==> src/rtl/kmeans_reduce_tree.sv <==
// Pipelined adder-tree reduction of per-engine cluster accumulators and pixel counts.
// One beat per cycle; a single global enable freezes every stage under backpressure.
module kmeans_reduce_tree #(
  parameter int NUM_ENGINES = 4,
  parameter int NUM_CH      = 3,
  parameter int ACC_W       = 24,
  parameter int CNT_W       = 12,
  parameter int TAG_W       = 4,
  localparam int LEVELS     = $clog2(NUM_ENGINES),
  localparam int SUM_W      = ACC_W + LEVELS,
  localparam int CSUM_W     = CNT_W + LEVELS
) (
  input  logic                              clk,
  input  logic                              reset,
  input  logic                              in_valid,
  output logic                              in_ready,
  input  logic [NUM_ENGINES*NUM_CH*ACC_W-1:0] in_acc,
  input  logic [NUM_ENGINES*CNT_W-1:0]      in_cnt,
  input  logic [NUM_ENGINES-1:0]            in_mask,
  input  logic [TAG_W-1:0]                  in_tag,
  input  logic                              in_last,
  output logic                              out_valid,
  input  logic                              out_ready,
  output logic [NUM_CH*SUM_W-1:0]           out_acc,
  output logic [CSUM_W-1:0]                 out_cnt,
  output logic [TAG_W-1:0]                  out_tag,
  output logic                              out_last,
  output logic                              out_empty,
  output logic                              busy
);

  // Tree nodes live in heap order: root at 0, leaves at P-1 .. 2P-2,
  // level l occupying indices (P>>l)-1 .. (2P>>l)-2.
  localparam int P     = 1 << LEVELS;
  localparam int NODES = 2 * P - 1;

  logic en;

  logic [SUM_W-1:0]  leaf_acc [P][NUM_CH];
  logic [CSUM_W-1:0] leaf_cnt [P];

  logic [SUM_W-1:0]  acc_p  [NODES][NUM_CH];
  logic [CSUM_W-1:0] cnt_p  [NODES];
  logic [LEVELS:0]   vld_p;
  logic [LEVELS:0]   last_p;
  logic [TAG_W-1:0]  tag_p  [LEVELS+1];

  assign en       = !out_valid || out_ready;
  assign in_ready = en;

  // Masked lanes and padding lanes beyond NUM_ENGINES enter the tree as zero.
  for (genvar e = 0; e < P; e++) begin : g_leaf
    if (e < NUM_ENGINES) begin : g_real
      for (genvar c = 0; c < NUM_CH; c++) begin : g_ch
        assign leaf_acc[e][c] = in_mask[e] ? SUM_W'(in_acc[(e*NUM_CH+c)*ACC_W +: ACC_W]) : '0;
      end
      assign leaf_cnt[e] = in_mask[e] ? CSUM_W'(in_cnt[e*CNT_W +: CNT_W]) : '0;
    end else begin : g_pad
      for (genvar c = 0; c < NUM_CH; c++) begin : g_ch
        assign leaf_acc[e][c] = '0;
      end
      assign leaf_cnt[e] = '0;
    end
  end

  always_ff @(posedge clk) begin
    if (reset) begin
      vld_p  <= '0;
      last_p <= '0;
      for (int i = 0; i <= LEVELS; i++) tag_p[i] <= '0;
      for (int n = 0; n < NODES; n++) begin
        cnt_p[n] <= '0;
        for (int c = 0; c < NUM_CH; c++) acc_p[n][c] <= '0;
      end
    end else if (en) begin
      // stage 0: input register
      vld_p[0]  <= in_valid;
      tag_p[0]  <= in_tag;
      last_p[0] <= in_last;
      for (int e = 0; e < P; e++) begin
        cnt_p[P-1+e] <= leaf_cnt[e];
        for (int c = 0; c < NUM_CH; c++) acc_p[P-1+e][c] <= leaf_acc[e][c];
      end
      // stages 1..LEVELS: pairwise add of the level below
      for (int l = 1; l <= LEVELS; l++) begin
        vld_p[l]  <= vld_p[l-1];
        tag_p[l]  <= tag_p[l-1];
        last_p[l] <= last_p[l-1];
        for (int k = 0; k < (P >> l); k++) begin
          cnt_p[(P>>l)-1+k] <= cnt_p[(P>>(l-1))-1+2*k] + cnt_p[(P>>(l-1))+2*k];
          for (int c = 0; c < NUM_CH; c++)
            acc_p[(P>>l)-1+k][c] <= acc_p[(P>>(l-1))-1+2*k][c] + acc_p[(P>>(l-1))+2*k][c];
        end
      end
    end
  end

  for (genvar c = 0; c < NUM_CH; c++) begin : g_out
    assign out_acc[c*SUM_W +: SUM_W] = acc_p[0][c];
  end

  assign out_valid = vld_p[LEVELS];
  assign out_cnt   = cnt_p[0];
  assign out_tag   = tag_p[LEVELS];
  assign out_last  = last_p[LEVELS];
  assign out_empty = out_valid && (cnt_p[0] == '0);
  assign busy      = |vld_p;

endmodule
==> config.mk <==
export PLATFORM = ihp-sg13g2
export DESIGN_NAME = kmeans_reduce_tree
export DESIGN_NICKNAME = d
export VERILOG_FILES = /design/src/rtl/kmeans_reduce_tree.sv
export SDC_FILE = /design/constraint.sdc
export NUM_CORES = 1
export LEC_CHECK = 0
export BUFFER_PORTS_ARGS = -buffer_cell sg13g2_buf_4
export CAP_MARGIN = 40
export CORE_MARGIN = 25
export CORE_UTILIZATION = 30
export CTS_CLUSTER_SIZE = 5
export DETAILED_ROUTE_END_ITERATION = 8
export PLACE_DENSITY_LB_ADDON = 0.15
export SYNTH_ARGS = -nofsm -noshare
export SYNTH_HDL_FRONTEND = slang
export SYNTH_SLANG_ARGS = --single-unit
==> constraint.sdc <==
create_clock -name clk -period 2 [get_ports clk]
set_input_delay 0.4 -clock clk [delete_from_list [all_inputs] [get_ports clk]]
set_output_delay 0.4 -clock clk [all_outputs]
set_load 0.01 [all_outputs]
==> ihp-sg13g2_excerpts/config.mk <==
# From ihp-sg13g2/config.mk (excerpt)
# A value set with ?= is a default, which the design's own settings replace.
export DONT_USE_CELLS += \
sg13g2_lgcp_1 \
sg13g2_sighold \
sg13g2_slgcp_1 \
sg13g2_dfrbp_2
export IO_PLACER_V ?= Metal2
export IO_PLACER_H ?= Metal3
export MIN_ROUTING_LAYER    ?= Metal2
export MAX_ROUTING_LAYER    ?= Metal5
==> ihp-sg13g2_excerpts/tech.lef <==
# From ihp-sg13g2/lef/sg13g2_tech.lef (excerpt)
LAYER Metal1
  TYPE ROUTING ;
  DIRECTION HORIZONTAL ;
  PITCH 0.42 ;
  WIDTH 0.16 ;
END Metal1
LAYER Metal2
  TYPE ROUTING ;
  DIRECTION VERTICAL ;
  PITCH 0.48 ;
  WIDTH 0.20 ;
END Metal2
LAYER Metal3
  TYPE ROUTING ;
  DIRECTION HORIZONTAL ;
  PITCH 0.42 ;
  WIDTH 0.20 ;
END Metal3
LAYER Metal4
  TYPE ROUTING ;
  DIRECTION VERTICAL ;
  PITCH 0.48 ;
  WIDTH 0.20 ;
END Metal4
LAYER Metal5
  TYPE ROUTING ;
  DIRECTION HORIZONTAL ;
  PITCH 0.42 ;
  WIDTH 0.20 ;
END Metal5
# From ihp-sg13g2/lef/sg13g2_stdcell.lef (excerpt)
SITE CoreSite
  CLASS CORE ;
  SIZE 0.48 BY 3.78 ;
END CoreSite
==> ihp-sg13g2_excerpts/setRC.tcl <==
# From ihp-sg13g2/setRC.tcl (excerpt)
# Resistance in kohm and capacitance in pF, per um of wire. Final timing uses extracted values instead.
set_layer_rc -layer Metal2 -resistance 2.53519E-03 -capacitance 1.69121E-04
set_layer_rc -layer Metal3 -resistance 1.54329E-03 -capacitance 1.82832E-04
set_layer_rc -layer Metal4 -resistance 6.31424E-04 -capacitance 1.66454E-04
set_layer_rc -layer Metal5 -resistance 6.84051E-04 -capacitance 8.57431E-05
set_wire_rc -signal -resistance 2.07259E-03 -capacitance 1.73072E-04
set_wire_rc -clock -resistance 2.48603E-03 -capacitance 1.44812E-04
==> ihp-sg13g2_excerpts/cells.lib <==
/* Excerpt of the cell library that the flow read, with its values unchanged. It holds, for a
   selection of cell families, the type with the most total area after synthesis of the first run.
   Some cells of the worst setup path after synthesis of the first run are included. Delay tables
   are given for some arcs of that path, cut to the rows and columns near its slews and loads. Where
   several tables fit an arc's edges, the slowest sets its delay; tables that set no delay on this
   path are left out. Everything else is left out. */
/* ihp-sg13g2/lib/sg13g2_stdcell_typ_1p20V_25C.lib */
library (sg13g2_stdcell_typ_1p20V_25C) {
  delay_model : table_lookup;
  capacitive_load_unit (1,pf);
  leakage_power_unit : "1pW";
  time_unit : "1ns";
  voltage_unit : "1V";
  input_threshold_pct_fall : 50;
  input_threshold_pct_rise : 50;
  nom_temperature : 25;
  nom_voltage : 1.2;
  output_threshold_pct_fall : 50;
  output_threshold_pct_rise : 50;
  slew_lower_threshold_pct_fall : 20;
  slew_lower_threshold_pct_rise : 20;
  slew_upper_threshold_pct_fall : 80;
  slew_upper_threshold_pct_rise : 80;
  operating_conditions (sg13g2_stdcell_typ_1p20V_25C) {
    process : 1;
    temperature : 25;
    voltage : 1.2;
  }
  lu_table_template (TIMING_DELAY_7x7ds1) {
    variable_1 : input_net_transition;
    variable_2 : total_output_net_capacitance;
  }
  cell (sg13g2_a22oi_1) {
    area : 10.8486;
    cell_leakage_power : 138.865;
    pin (Y) {
      direction : "output";
      function : "!((A1*A2)+(B1*B2))";
      timing () {
        related_pin : "A2";
        timing_sense : negative_unate;
        timing_type : combinational;
        when : "(A1 * B1)";
        cell_fall (TIMING_DELAY_7x7ds1) {
          index_1 ("0.0186, 0.0966");
          index_2 ("0.001, 0.0234, 0.039");
          values ( \
            "0.0483823, 0.143352, 0.207556", \
            "0.0785711, 0.180684, 0.24529" \
          );
        }
      }
    }
    pin (A1) {
      direction : "input";
      capacitance : 0.00310361;
    }
    pin (A2) {
      direction : "input";
      capacitance : 0.00309569;
    }
    pin (B1) {
      direction : "input";
      capacitance : 0.00303787;
    }
    pin (B2) {
      direction : "input";
      capacitance : 0.00301539;
    }
  }
  cell (sg13g2_and2_1) {
    area : 9.072;
    pin (X) {
      direction : "output";
      function : "(A*B)";
      timing () {
        related_pin : "A";
        timing_sense : positive_unate;
        timing_type : combinational;
        cell_fall (TIMING_DELAY_7x7ds1) {
          index_1 ("0.0186, 0.0966");
          index_2 ("0.001, 0.0234");
          values ( \
            "0.0563805, 0.112298", \
            "0.0899375, 0.147249" \
          );
        }
      }
    }
    pin (A) {
      direction : "input";
      capacitance : 0.00254256;
    }
    pin (B) {
      direction : "input";
      capacitance : 0.00253612;
    }
  }
  cell (sg13g2_buf_1) {
    area : 7.2576;
    cell_leakage_power : 110.317;
    pin (X) {
      direction : "output";
      function : "A";
    }
    pin (A) {
      direction : "input";
      capacitance : 0.00226339;
    }
  }
  cell (sg13g2_buf_4) {
    area : 14.5152;
    pin (X) {
      direction : "output";
      function : "A";
      timing () {
        related_pin : "A";
        timing_sense : positive_unate;
        timing_type : combinational;
        cell_fall (TIMING_DELAY_7x7ds1) {
          index_1 ("0.0186, 0.0966");
          index_2 ("0.001, 0.0936, 0.156");
          values ( \
            "0.0624446, 0.126646, 0.162059", \
            "0.0998451, 0.165055, 0.200625" \
          );
        }
      }
    }
    pin (A) {
      direction : "input";
      capacitance : 0.00370215;
    }
  }
  cell (sg13g2_dfrbpq_1) {
    area : 48.9888;
    cell_leakage_power : 510.516;
    pin (Q) {
      direction : "output";
      function : "IQ";
      timing () {
        related_pin : "CLK";
        timing_sense : non_unate;
        timing_type : rising_edge;
        cell_rise (TIMING_DELAY_7x7ds1) {
          index_1 ("0.0186, 0.0966, 0.174");
          index_2 ("0.001, 0.0234");
          values ( \
            "0.156312, 0.221556", \
            "0.193883, 0.259702", \
            "0.219552, 0.28525" \
          );
        }
      }
    }
    pin (CLK) {
      direction : "input";
      capacitance : 0.00276968;
    }
    pin (D) {
      direction : "input";
      capacitance : 0.00141962;
    }
    pin (RESET_B) {
      direction : "input";
      capacitance : 0.00508666;
    }
    ff (IQ,IQN) {
      clear : "RESET_B'";
      clocked_on : "CLK";
      next_state : "D";
    }
  }
  cell (sg13g2_nor2_1) {
    area : 7.2576;
    cell_leakage_power : 82.9235;
    pin (Y) {
      direction : "output";
      function : "!(A+B)";
    }
    pin (A) {
      direction : "input";
      capacitance : 0.00304068;
    }
    pin (B) {
      direction : "input";
      capacitance : 0.00291906;
    }
  }
  cell (sg13g2_nor4_1) {
    area : 10.8864;
    pin (Y) {
      direction : "output";
      function : "!(A+B+C+D)";
      timing () {
        related_pin : "A";
        timing_sense : negative_unate;
        timing_type : combinational;
        cell_fall (TIMING_DELAY_7x7ds1) {
          index_1 ("0.0966, 0.174, 0.3294");
          index_2 ("0.001, 0.0234");
          values ( \
            "0.0639679, 0.132061", \
            "0.0853392, 0.169681", \
            "0.115183, 0.227509" \
          );
        }
      }
    }
    pin (A) {
      direction : "input";
      capacitance : 0.00298675;
    }
    pin (B) {
      direction : "input";
      capacitance : 0.003003;
    }
    pin (C) {
      direction : "input";
      capacitance : 0.00297233;
    }
    pin (D) {
      direction : "input";
      capacitance : 0.00283259;
    }
  }
  cell (sg13g2_o21ai_1) {
    area : 9.072;
    pin (Y) {
      direction : "output";
      function : "!((A1+A2)*B1)";
      timing () {
        related_pin : "B1";
        timing_sense : negative_unate;
        timing_type : combinational;
        when : "(!A1 * A2)";
        cell_rise (TIMING_DELAY_7x7ds1) {
          index_1 ("0.0186, 0.0966");
          index_2 ("0.001, 0.0234");
          values ( \
            "0.0262113, 0.103863", \
            "0.049992, 0.147256" \
          );
        }
      }
    }
    pin (A1) {
      direction : "input";
      capacitance : 0.00337155;
    }
    pin (A2) {
      direction : "input";
      capacitance : 0.0033406;
    }
    pin (B1) {
      direction : "input";
      capacitance : 0.00320963;
    }
  }
  cell (sg13g2_or4_1) {
    area : 14.5152;
    pin (X) {
      direction : "output";
      function : "(A+B+C+D)";
      timing () {
        related_pin : "C";
        timing_sense : positive_unate;
        timing_type : combinational;
        cell_fall (TIMING_DELAY_7x7ds1) {
          index_1 ("0.0186, 0.0966");
          index_2 ("0.001, 0.0234, 0.039");
          values ( \
            "0.166238, 0.252877, 0.294672", \
            "0.191865, 0.279143, 0.320768" \
          );
        }
      }
    }
    pin (A) {
      direction : "input";
      capacitance : 0.00258785;
    }
    pin (B) {
      direction : "input";
      capacitance : 0.00249715;
    }
    pin (C) {
      direction : "input";
      capacitance : 0.00246439;
    }
    pin (D) {
      direction : "input";
      capacitance : 0.00238229;
    }
  }
  cell (sg13g2_xnor2_1) {
    area : 14.5152;
    cell_leakage_power : 194.767;
    pin (Y) {
      direction : "output";
      function : "!(A^B)";
    }
    pin (A) {
      direction : "input";
      capacitance : 0.00562179;
    }
    pin (B) {
      direction : "input";
      capacitance : 0.00508831;
    }
  }
}
Word level (Yosys, flattened, before mapping)
Memories as Yosys holds them, arrays and structs flattened.
Cells that the tools add are included.
{"block": "op_classes", "addsub": 12, "mux": 52, "bitwise": 31, "reduce_logical": 5}
{"op": "$mux W26", "count": 21}
{"op": "$mux W24", "count": 12}
{"op": "$add A26 B26 Y26", "count": 9}
{"op": "$mux W14", "count": 7}
{"op": "$mux W12", "count": 4}
{"op": "$add A14 B14 Y14", "count": 3}
{"op": "$or A1 B1 Y1", "count": 31}
{"op": "$logic_not A14 Y1", "count": 1}
{"op": "$mux W4", "count": 3}
{"op": "$mux W1", "count": 5}
{"op": "$reduce_or A3 Y1", "count": 1}
{"op": "$logic_and A1 B1 Y1", "count": 1}
{"op": "$logic_not A1 Y1", "count": 1}
{"op": "$logic_or A1 B1 Y1", "count": 1}
{"block": "totals", "reg_bits": 6, "ramBits": 656, "inputBits": 349, "output_inout_bits": 101, "word_cells": 105, "memories": 3}
{"name": "acc_p", "depth": 7, "word_bits": 78, "rd": 7, "rd_ports_with_merged_regs": 0, "write_ports": 7, "line_no": "42", "source": "logic [SUM_W-1:0] acc_p [NODES][NUM_CH];"}
{"name": "cnt_p", "depth": 7, "word_bits": 14, "rd": 7, "rd_ports_with_merged_regs": 0, "write_ports": 7, "line_no": "43", "source": "logic [CSUM_W-1:0] cnt_p [NODES];"}
{"name": "tag_p", "depth": 3, "word_bits": 4, "rd": 3, "rd_ports_with_merged_regs": 0, "write_ports": 3, "line_no": "46", "source": "logic [TAG_W-1:0] tag_p [LEVELS+1];"}

Depth between registers and ports, before layout
Gate-level depths: netlist of the first run.
{"block": "depth", "ltp_word": 6, "mapped_depth": 17, "mapped_depth_nobuf": 13}

Worst setup path before layout of the first run
Ideal clock, no wire load.
{"block": "synth_path", "path_kind": "register to register", "from": "memory acc_p[2][53] in the netlist's numbering", "to": "memory acc_p[0][77] in the netlist's numbering", "setup_ps": 138, "arrival_time_ps": 1885, "required_time_ps": 1862, "slack_ps": -23, "stages_incl_launch_ff": 17, "n_path_buf": 3, "period_less_slack_ps": 2023, "cell_sequence": "dfrbpq_1 > buf_2 > a22oi_1 > or4_1 > a21o_1 > a221oi_1 > nor4_1 > or4_1 > buf_2 > a21oi_1 > o21ai_1 > and2_1 > buf_4 > a21o_1 > o21ai_1 > a21oi_1 > a221oi_1"}
{"element": "start: declaration", "line_no": "42"}

Use of the excerpt's cells after synthesis of the first run
{"cell": "dfrbpq_1", "count": 624, "total_area_um2": 30569.0}
{"cell": "xnor2_1", "count": 340, "total_area_um2": 4935.2}
{"cell": "a22oi_1", "count": 427, "total_area_um2": 4632.4}
{"cell": "buf_1", "count": 531, "total_area_um2": 3853.8}
{"cell": "nor2_1", "count": 399, "total_area_um2": 2895.8}
{"cell": "o21ai_1", "count": 219, "total_area_um2": 1986.8}
{"cell": "and2_1", "count": 64, "total_area_um2": 580.6}
{"cell": "buf_4", "count": 35, "total_area_um2": 508.0}
{"cell": "nor4_1", "count": 26, "total_area_um2": 283.0}
{"cell": "or4_1", "count": 5, "total_area_um2": 72.6}
{"cell": "other types (31)", "count": 1938, "total_area_um2": 17262.2}
{"cell": "total", "count": 4608, "total_area_um2": 67579.3}

Cell delays on the worst setup path before layout of the first run
Ideal clock, no wire load.
{"block": "synth_path_start", "path_kind": "register to register", "launch_clk_at_ns": 0.0000}
{"cell": "dfrbpq_1", "arc": "CLK->Q", "edge_in_out": "rise->rise", "in_slew_ns": 0.0000, "fanout": 1, "load_cap_pF": 0.0027, "cell_delay_ns": 0.1522, "t_out_ns": 0.1522}
{"cell": "buf_2", "arc": "A->X", "edge_in_out": "rise->rise", "in_slew_ns": 0.0235, "fanout": 6, "load_cap_pF": 0.0202, "cell_delay_ns": 0.0878, "t_out_ns": 0.2400}
{"cell": "a22oi_1", "arc": "A2->Y", "edge_in_out": "rise->fall", "in_slew_ns": 0.0523, "fanout": 1, "load_cap_pF": 0.0024, "cell_delay_ns": 0.0676, "t_out_ns": 0.3076}
{"cell": "or4_1", "arc": "C->X", "edge_in_out": "fall->fall", "in_slew_ns": 0.0464, "fanout": 2, "load_cap_pF": 0.0053, "cell_delay_ns": 0.1919, "t_out_ns": 0.4995}
{"cell": "a21o_1", "arc": "A1->X", "edge_in_out": "fall->fall", "in_slew_ns": 0.0493, "fanout": 3, "load_cap_pF": 0.0087, "cell_delay_ns": 0.1257, "t_out_ns": 0.6252}
{"cell": "a221oi_1", "arc": "B1->Y", "edge_in_out": "fall->rise", "in_slew_ns": 0.0442, "fanout": 3, "load_cap_pF": 0.0085, "cell_delay_ns": 0.1718, "t_out_ns": 0.7971}
{"cell": "nor4_1", "arc": "A->Y", "edge_in_out": "rise->fall", "in_slew_ns": 0.1759, "fanout": 1, "load_cap_pF": 0.0026, "cell_delay_ns": 0.0917, "t_out_ns": 0.8887}
{"cell": "or4_1", "arc": "A->X", "edge_in_out": "fall->fall", "in_slew_ns": 0.0588, "fanout": 1, "load_cap_pF": 0.0026, "cell_delay_ns": 0.2059, "t_out_ns": 1.0947}
{"cell": "buf_2", "arc": "A->X", "edge_in_out": "fall->fall", "in_slew_ns": 0.0408, "fanout": 4, "load_cap_pF": 0.0148, "cell_delay_ns": 0.0900, "t_out_ns": 1.1847}
{"cell": "a21oi_1", "arc": "B1->Y", "edge_in_out": "fall->rise", "in_slew_ns": 0.0363, "fanout": 2, "load_cap_pF": 0.0059, "cell_delay_ns": 0.0802, "t_out_ns": 1.2649}
{"cell": "o21ai_1", "arc": "A1->Y", "edge_in_out": "rise->fall", "in_slew_ns": 0.0782, "fanout": 2, "load_cap_pF": 0.0054, "cell_delay_ns": 0.0866, "t_out_ns": 1.3514}
{"cell": "and2_1", "arc": "A->X", "edge_in_out": "fall->fall", "in_slew_ns": 0.0567, "fanout": 1, "load_cap_pF": 0.0036, "cell_delay_ns": 0.0792, "t_out_ns": 1.4306}
{"cell": "buf_4", "arc": "A->X", "edge_in_out": "fall->fall", "in_slew_ns": 0.0237, "fanout": 5, "load_cap_pF": 0.0174, "cell_delay_ns": 0.0762, "t_out_ns": 1.5069}
{"cell": "a21o_1", "arc": "A2->X", "edge_in_out": "fall->fall", "in_slew_ns": 0.0285, "fanout": 1, "load_cap_pF": 0.0031, "cell_delay_ns": 0.1106, "t_out_ns": 1.6175}
{"cell": "o21ai_1", "arc": "B1->Y", "edge_in_out": "fall->rise", "in_slew_ns": 0.0282, "fanout": 2, "load_cap_pF": 0.0088, "cell_delay_ns": 0.0570, "t_out_ns": 1.6745}
{"cell": "a21oi_1", "arc": "A1->Y", "edge_in_out": "rise->fall", "in_slew_ns": 0.1239, "fanout": 1, "load_cap_pF": 0.0030, "cell_delay_ns": 0.0850, "t_out_ns": 1.7595}
{"cell": "a221oi_1", "arc": "B2->Y", "edge_in_out": "fall->rise", "in_slew_ns": 0.0563, "fanout": 1, "load_cap_pF": 0.0014, "cell_delay_ns": 0.1250, "t_out_ns": 1.8845}
{"block": "synth_capture", "arrival_time_ns": 1.8845, "required_time_ns": 1.8617, "slack_ns": -0.0228}

==> results of run 1 <==
worst max-delay path by stage:
stage,start,end,slack [ns],depth (start not counted)
2_1_floorplan,acc_p[2][53],acc_p[0][77],-0.004,16
3_3_place_gp,acc_p[4][27],acc_p[1][46],-0.15,15
3_5_place_dp,acc_p[4][27],acc_p[1][46],-0.17,15
4_1_cts,acc_p[4][28],acc_p[1][48],-0.13,14
5_1_grt,acc_p[3][28],acc_p[1][48],-0.35,15
6_report,cnt_p[1][1],cnt_p[0][12],-0.15,15
through the flow:
step	TNS [ns]	power, mW	hold slack [ns]
4_1_cts	-1.46	39.3	0.0124
3_5_place_dp	-3.50	21.1	0.287
5_1_grt	-14.31	40.4	0.0252
2_1_floorplan	-0.00443	19.8	0.271
6_report	-1.99	39.1	0.158
3_3_place_gp	-2.09	21.1	0.284
repair_timing:
item                                    in CTS  in global routing
resized for setup                          100                168
hold buffers                                 0                  0
setup buffers                              161                122
pin swaps                                  181                266
endpoints found under the setup margin      59                121
state kept, by name (all words and copies together) (netlist names):
| name | cells |
|---|---|
| acc_p | 518 |
| cnt_p | 88 |
| tag_p | 12 |
| last_p | 3 |
| vld_p | 3 |
synthesized netlist by cell type (8+ instances only):
library cell | instances | area, sq um
a22oi_1 | 427 | 4630
o21ai_1 | 219 | 1990
inv_1 | 510 | 2780
buf_4 | 35 | 508
buf_2 | 40 | 363
nor2_1 | 399 | 2900
buf_8 | 14 | 330
or3_1 | 23 | 292
nand3_1 | 79 | 717
or2_1 | 67 | 608
a221oi_1 | 62 | 900
and3_1 | 21 | 267
and2_1 | 64 | 581
nand4_1 | 19 | 207
dfrbpq_1 | 624 | 30600
nand2_1 | 381 | 2770
nor4_2 | 9 | 196
a21o_1 | 80 | 1020
nor2b_1 | 12 | 109
nor4_1 | 26 | 283
nand2b_1 | 20 | 181
buf_1 | 531 | 3850
a21oi_1 | 257 | 2330
xor2_1 | 148 | 2150
and4_1 | 8 | 116
xnor2_1 | 340 | 4940
nor3_1 | 154 | 1400
layer usage:
layer | vias to the layer above | wire (microns) | global-route usage
Metal5 | - | 16 | 0
Metal4 | 2 | 2040 | 0.000498
Metal3 | 319 | 89000 | 0.152
Metal2 | 14700 | 85800 | 0.176
Metal1 | 18300 | - | -
final cells by class:
class                           instances  area [sq um]
Clock buffer                          177          8030
Clock inverter                          1          5.44
Fill cell                           14100        133000
Inverter                              510          2780
Multi-Input combinational cell       2850         30000
Sequential cell                       624         30700
Tie cell                              624          4530
Timing Repair Buffer                 1510         14900
kinds of logic after synthesis:
group / share of synthesized area
and+or+nand+nor: 0.162
buffers and inverters: 0.117
AOI/OAI and AO/OA: 0.162
DFF: 0.452
xor gates and xnor gates: 0.105
muxes: 0.00161
other: 0.000107
report_power, final:
group | total, mW | switching [mW] | internal, mW
Combinational | 2.95 | 1.54 | 1.40
Sequential | 18.2 | 0.424 | 17.7
Clock | 18.0 | 5.17 | 12.8
critical path, stage by stage, from the launching register on:
cell and delay, ns:
dfrbpq_2 0.19, or2_1 0.12, a221oi_1 0.16, buf_2 0.14, o21ai_1 0.08, a221oi_1 0.20
buf_1 0.13, nor3_2 0.05, nor3_2 0.13, a221oi_1 0.11, or3_1 0.19, o21ai_1 0.12
a21o_1 0.15, xnor2_1 0.10, nand2_2 0.10, a21oi_2 0.07
==> metrics.txt, run 1 <==
Root Buffer buf_16; vias in the first global route around 35000; Setup WS post-layout -0.148 ns; Post-Syn Area 0.0676 sq mm; DR iter-0 viols roughly 1300; clock period minus final worst setup slack approximately 2.1 ns; core area 0.224 sq mm; reg2reg end cnt_p[0][12]; Post-Route Utilization 0.406; worst vdd ir ~0.018 V; max-fanout violation count 1; vias per cell 5.29; Final GP Congestion 0.550; FF-to-FF Start cnt_p[1][1]; Ys Warns 1; highest-count cells in the layout ignoring fill and taps buf_1 (896), tiehi (624), dfrbpq_1 (564); Tap Count 0; htree depth 5; status finished with violations; WS Path Type register to register; endpoints failing setup 45; die area 0.275 sq mm; worst slew pin tran 0.411 ns; Hold Crit Class input port to register; Rows 125; first-pass detailed-route iteration total 5; clk_skew 0.00969 ns; drt drc 0; top fanout value on the critical path 3; Critical Path Source Type register; DRT antenna net count 0; FF-to-FF setup slack -0.15 ns; top_reg_cell synth dfrbpq_1; Worst EP required 2.29 ns; largest net degree at the start of global routing 17; finished layout cell area 0.0909 sq mm; final hold violations 0; P&R area growth vs syn 34.5%; Congestion Overflow GR 0; placed cells 5906; Max Buffers Root-to-Sink 4; Total Wirelength about 180 mm; worst-skew pair later-pin latency about 0.42 ns; placed inst area 0.0802 sq mm; P_leak 8840 nW; Starting Density 0.302; die height between 500 and 600 microns; initial antenna violation count 0; CTS sink count 624; Relative slew margins 0.836; Max Clk Rate 466 MHz; drt wl/cell ~28 microns; Tcrit/Tclk final 1.07; synthesis-stage register bit count 624; max_cap viols 0; hpwl dp 141 mm; Top-Level Pins 450; pre-CTS setup slack -0.168 ns; hold endpoint acc_p[6][16]; Setup crit end kind register; number of buffers created by CTS 174; CP Data Arrival Time between 2 and 2.5 ns; Final #Nets 6643; failing checks fanout limit, setup timing; Post-Synthesis Cells 4608; CTS tree done; global-route wire length before repair 256 mm; n_diodes 0; Cell variety after synth 41; register area share after synthesis 0.452; All-Layer GR Usage 0.0818; Post-Layout Cell Count 6296; Pwr per Cell Area 430 mW/mm^2; Final Max Tran Viols 0; setup repair after global routing missed its margin yes; Worst Min Path Start in_acc[280]; Worst Hold Depth 3; share of layout cells above drive strength 1 0.165; clock-pin slew on the worst setup and hold paths 0.02 ns; most common cell after layout, fill and taps aside buf_1; vias 33300; Worst Reg-to-Reg Cells 15; PortBufs 449; die width roughly 520 microns; Post-Syn Area per Cell approximately 15 sq um
(Power assumes the default switching activity.)
==> inputs of run 2 (changes only) <==
CORE_UTILIZATION = 54   (was 30)
==> metrics.txt, run 2 (synthesis results as in run 1) <==
status finished with violations; failing checks fanout limit, setup timing; crit-path cells a22oi_1 -> or2_1 -> a221oi_1 -> or4_1 -> a21oi_2 -> a22oi_1 -> o21ai_1 -> a21o_1 -> a221oi_1 -> buf_2 -> a21oi_2 -> or2_1 -> a221oi_1 -> nand2b_1; max reg flops 518 (unchanged); worst-skew pair later-pin latency 0.40 ns (-0.02 ns); most frequent CP cell a221oi_1; worst slew pin tran 0.443 ns (+0.0316 ns); global-route wire length before repair 235 mm (-8.3%); Setup WS post-layout -0.218 ns (-0.0694 ns); vias in the first global route 33200 (-4.1%); Rows 93 (-26%); Levels on crit path 14 (-1); Critical Path Source Type register; DRT antenna net count 0 (unchanged); Max Clk Rate 451 MHz (-3.1%); drt wl/cell 26.0 microns (-7.4%); share of layout cells above drive strength 1 0.166 (+0.00106); FF-to-FF Start acc_p[5][0]; Worst path slowest cell a221oi_1; top flop regs acc_p (518), cnt_p (88), tag_p (12); P_leak 2850 nW (-68%); Setup TNS -2.67 ns (-0.677 ns); Pwr per Cell Area 435 mW/mm^2 (+1.1%); number of buffers created by CTS 174 (unchanged); n_diodes 0 (unchanged); Root Buffer buf_16; htree depth 5 (unchanged); die width 404 microns (-23%); hpwl dp 122 mm (-14%); clock-pin slew on the worst setup and hold paths 0.02 ns (about the same); crit-path leading delay family compound AO/OA/AOI/OAI gates; Worst Reg-to-Reg Cells 14 (-1); CTS tree done; first-pass detailed-route iteration total 5 (unchanged); Relative slew margins 0.823 (-0.0126); drt drc 0 (unchanged); most common cell after layout, fill and taps aside buf_1; die height 404 microns (-23%); largest net degree at the start of global routing 17 (unchanged); Tap Count 0 (unchanged); FF-to-FF setup slack -0.22 ns (-0.07 ns); Setup crit end kind register; CP Data Arrival Time 2.50 ns (+0.06 ns); All-Layer GR Usage 0.121 (+0.0388); final hold violations 0 (unchanged); initial antenna violation count 0 (unchanged); PortBufs 449 (unchanged); highest-count cells in the layout ignoring fill and taps buf_1 (693), tiehi (624), dfrbpq_1 (566); end point of the critical path acc_p[2][24]; setup repair after global routing missed its margin yes; Max Buffers Root-to-Sink 4 (unchanged); vias per cell 5.56 (+5.2%); top fanout value on the critical path 3 (unchanged); Congestion Overflow GR 0 (unchanged); buffers and inverters on the worst path 1 (-1); max-fanout violation count 1 (unchanged); Final #Nets 6404 (-3.6%); Worst EP required 2.28 ns (about the same); FILL cells 5691 (-59%); Reg with most FFs acc_p; clk_skew 0.0111 ns (+0.00144 ns); Final Max Tran Viols 0 (unchanged); reg2reg end acc_p[2][24]; endpoints failing setup 37 (-18%); P&R area growth vs syn 32.0%; WS Path Type register to register; Final GP Congestion 0.552 (+0.27%); DR iter-0 viols 2153 (+64%); Tcrit/Tclk final 1.11 (+0.0347); Hold Crit Class input port to register; clock period minus final worst setup slack 2.22 ns (+0.0694 ns); Total Wirelength 158 mm (-11%); crit-path max cell delay 0.22 ns (+0.02 ns); Top-Level Pins 450 (unchanged); Hold WS 0.178 ns (+0.0198 ns); core area 0.124 sq mm (-45%); Worst Setup SP acc_p[5][0]; worst vdd ir 0.0229 V (+28%); CTS sink count 624 (unchanged); max_cap viols 0 (unchanged); Starting Density 0.544 (+0.242); die area 0.163 sq mm (-41%); vias 33700 (+1.2%)
==> run 2: how the worst min path moves through the flow <==
stage / cells after the start / to / startpoint / slack, ns
floorplan: 2 / tag_p[0][10] / tag_p[0][10] / 0.27
global placement: 2 / last_p[0] / last_p[0] / 0.28
detailed placement: 2 / tag_p[0][7] / tag_p[0][7] / 0.29
CTS: 3 / cnt_p[6][9] / in_cnt[45] / 0.1
global route: 3 / acc_p[3][8] / in_acc[56] / 0.09
finish: 3 / cnt_p[5][4] / in_cnt[28] / 0.18
==> run 2: routing by layer <==
layer / vias up / routed length (microns) / part of all wire / track usage
Metal2: 15100 / 82400 / 0.52 / 0.295
Metal3: 807 / 69700 / 0.44 / 0.195
Metal4: 8 / 5360 / 0.034 / 0.00243
Metal1: 17800 / - / - / -
Metal5: - / 31 / 0.00020 / 0
==> run 2: report_power, final <==
part           switching, mW  internal [mW]
combinational           1.49           1.37
clock                   4.94           12.8
sequential             0.452           17.7
total                   6.88           31.9
==> run 2: timing repair <==
item | CTS | global route
hold endpoints to repair | 0 | 0
endpoints found under the setup margin | 53 | 112
gates resized for setup | 84 | 203
setup buffers | 119 | 128
pin swaps | 129 | 320
hold buffers | 0 | 0
==> run 2: through the flow <==
| stage | cells | cell area, sq um | setup slack [ns] | util | total power [mW] |
|---|---|---|---|---|---|
| floorplan | 5231 | 72100 | -0.00443 | - | 19.8 |
| global placement | 5687 | 78500 | -0.290 | 0.632 | 20.9 |
| detailed placement | 5687 | 78500 | -0.298 | 0.632 | 20.9 |
| CTS | 5980 | 87800 | -0.227 | 0.707 | 38.8 |
| global route | 6057 | 89300 | -0.396 | 0.719 | 39.8 |
| finish | 6057 | 89300 | -0.218 | 0.719 | 38.8 |
==> run 2: layout make-up <==
cell class / count / area [sq um] / area share
sequential: 624 / 30700 / 0.344
multi-input combinational: 2850 / 30000 / 0.336
clock buffer: 177 / 8030 / 0.0900
timing repair buffer: 1271 / 13200 / 0.148
inverter: 510 / 2780 / 0.0311
tie: 624 / 4530 / 0.0507
clock inverter: 1 / 5.44 / 0.0000610
==> run 2: worst reg2reg max path, stage by stage, from the launching register on <==
cell and delay (ns):
dfrbpq_1 0.18, a22oi_1 0.07, or2_1 0.15, a221oi_1 0.22
or4_1 0.16, a21oi_2 0.10, a22oi_1 0.15, o21ai_1 0.11
a21o_1 0.14, a221oi_1 0.21, buf_2 0.15, a21oi_2 0.07
or2_1 0.14, a221oi_1 0.15, nand2b_1 0.10
==> inputs of run 3 (changes only) <==
==> constraint.sdc (replaced) <==
create_clock -name clk -period 2 [get_ports clk]
set_input_delay 0.3 -clock clk [delete_from_list [all_inputs] [get_ports clk]]
set_output_delay 0.3 -clock clk [all_outputs]
set_load 0.01 [all_outputs]
==> metrics.txt, run 3 (synthesis results as in run 1) <==
CTS sink count 624 (unchanged); first-pass detailed-route iteration total 5 (unchanged); die area 0.163 sq mm (unchanged); vias per cell 5.58 (+0.40%); Setup WS post-layout -0.251 ns (-0.0333 ns); clock-pin slew on the worst setup and hold paths 0.02 ns (about the same); clock power share 0.458 (about the same); number of buffers created by CTS 174 (unchanged); crit-path cells a22oi_1 -> or2_1 -> a221oi_1 -> or4_1 -> a21oi_2 -> a22oi_1 -> o21ai_1 -> a21o_1 -> a221oi_1 -> buf_2 -> a21oi_2 -> or2_1 -> buf_1 -> xnor2_1 -> o21ai_1; top fanout value on the critical path 3 (unchanged); Starting Density 0.544 (unchanged); WL Metal4 5.15 mm (-3.9%); max reg flops 518 (unchanged); clk_skew 0.0102 ns (-0.000948 ns); Final Max Tran Viols 0 (unchanged); die width 404 microns (unchanged); max_cap viols 0 (unchanged); P&R area growth vs syn 32.1% (about the same); status finished with violations; Reg power frac 0.468 (about the same); share of layout cells above drive strength 1 0.164 (-0.00171); placed cells 5681 (-0.11%); initial antenna violation count 0 (unchanged); most common cell after layout, fill and taps aside buf_1; core area 0.124 sq mm (unchanged); worst vdd ir 0.0266 V (+16%); htree depth 5 (unchanged); Tcrit/Tclk final 1.13 (+0.0167); Worst path slowest cell a221oi_1; sw frac 0.178 (+0.000368); Final #Nets 6382 (-0.34%); CP Data Arrival Time 2.51 ns (about the same); CTS tree done; Post-Layout Cell Count 6035 (-0.36%); Total Wirelength 159 mm (+0.60%); max-fanout violation count 1 (unchanged); Max Clk Rate 444 MHz (-1.5%); drt drc 0 (unchanged); buffers and inverters on the worst path 2 (+1); All-Layer GR Usage 0.121 (+0.000606); worst-skew pair later-pin latency 0.40 ns (about the same); DRT antenna net count 0 (unchanged); Int Power 31.9 mW (about the same); Relative slew margins 0.801 (-0.0223); Tap Count 0 (unchanged); vias in the first global route 33200 (-0.27%); NetSw 6.90 mW (+0.27%); FILL cells 5682 (-0.16%); PortBufs 449 (unchanged); Root Buffer buf_16; Storage cell area 0.0307 sq mm (about the same); Max Buffers Root-to-Sink 4 (unchanged); crit-path max cell delay 0.28 ns (+0.06 ns); hpwl dp 123 mm (+0.44%); Comb power frac 0.074 (about the same); multi-input logic area 0.0299 sq mm (-0.45%); failing checks fanout limit, setup timing; endpoints failing setup 34 (-8.1%); drt wl/cell 26.3 microns (+0.96%); vias 33700 (+0.036%); largest net degree at the start of global routing 17 (unchanged); worst slew pin tran 0.499 ns (+0.0560 ns); FF-to-FF setup slack -0.25 ns (-0.03 ns); DR iter-0 viols 1952 (-9.3%); highest-count cells in the layout ignoring fill and taps buf_1 (651), tiehi (624), dfrbpq_1 (562); final hold violations 0 (unchanged); Worst EP required 2.26 ns (-0.02 ns); setup repair after global routing missed its margin yes; Setup crit end kind register; Top-Level Pins 450 (unchanged); P_leak 2850 nW (+0.20%); Critical Path Source Type register; Pwr per Cell Area 435 mW/mm^2 (about the same); global-route wire length before repair 236 mm (+0.37%); Congestion Overflow GR 0 (unchanged); Hold Crit Class input port to register; Reg with most FFs acc_p; die height 404 microns (unchanged); Rows 93 (unchanged); WS Path Type register to register; top flop regs acc_p (518), cnt_p (88), tag_p (12); crit-path leading delay family compound AO/OA/AOI/OAI gates; n_diodes 0 (unchanged); Final GP Congestion 0.552 (unchanged); Final Power 38.8 mW (about the same); clock period minus final worst setup slack 2.25 ns (+0.0333 ns); pre-CTS setup slack -0.326 ns (-0.0277 ns); WL Metal2 83.5 mm (+1.3%); Metal3 wire len 69.9 mm (+0.15%)
[run 3: cell types whose count changed in the layout (fill, tap and decap cells not counted), sizes merged]
cell and change:
buf -35, dlygate4sd3 +13
[run 3: worst paths after layout]
path	start	cells past startpoint	endpoint
max	acc_p[5][1]	15	acc_p[2][22]
min	in_cnt[45]	3	cnt_p[6][9]
max reg2reg	acc_p[5][1]	15	acc_p[2][22]
min reg2reg	acc_p[0][48]	2	acc_p[0][48]
[run 3: worst register-to-register path: stages (launching register included)]
cell and delay, ns:
dfrbpq_2 0.19, a22oi_1 0.07, or2_1 0.14, a221oi_1 0.19, or4_1 0.17, a21oi_2 0.09, a22oi_1 0.15, o21ai_1 0.10
a21o_1 0.14, a221oi_1 0.28, buf_2 0.17, a21oi_2 0.06, or2_1 0.13, buf_1 0.08, xnor2_1 0.09, o21ai_1 0.07
[run 3: power groups by stage]
| stage | sequential, mW | combinational [mW] | clock [mW] |
|---|---|---|---|
| after floorplan | 18.0 | 1.81 | 0 |
| after global placement | 18.2 | 2.65 | 0 |
| after detailed placement | 18.3 | 2.69 | 0 |
| after CTS | 18.2 | 2.77 | 17.8 |
| after global routing | 18.2 | 3.15 | 18.4 |
| final | 18.2 | 2.86 | 17.8 |
[run 3: area by class of cell]
| cell class | instances | share of cell area |
|---|---|---|
| tie cells | 624 | 0.0507 |
| repair buffers | 1249 | 0.150 |
| clock buffers | 177 | 0.0899 |
| inverters | 510 | 0.0311 |
| multi-input cells | 2850 | 0.334 |
| flip-flops and latches | 624 | 0.344 |
| clock inverters | 1 | 0.0000610 |
[run 3: what timing repair did]
item,CTS,global route
pin swaps,137,263
hold buffers,7,6
endpoints found under the hold margin,7,6
endpoints found under the setup margin,50,115
resized for setup,70,177
setup buffers,104,110
[run 3: per-stage QoR]
stage          TNS [ns]   util  hold slack (ns)  instance area, sq um
2_1_floorplan  -0.00443      -            0.271                 72100
3_3_place_gp      -1.15  0.634            0.282                 78700
3_5_place_dp      -3.38  0.634            0.287                 78800
4_1_cts           -1.79  0.709         0.000560                 88000
5_1_grt          -12.07  0.719          0.00140                 89300
6_report          -2.48  0.719           0.0805                 89300
[run 3: per-layer routing]
metal,track usage,share of wire
Metal2,0.297,0.53
Metal5,0,0.00013
Metal3,0.196,0.44
Metal4,0.00205,0.032
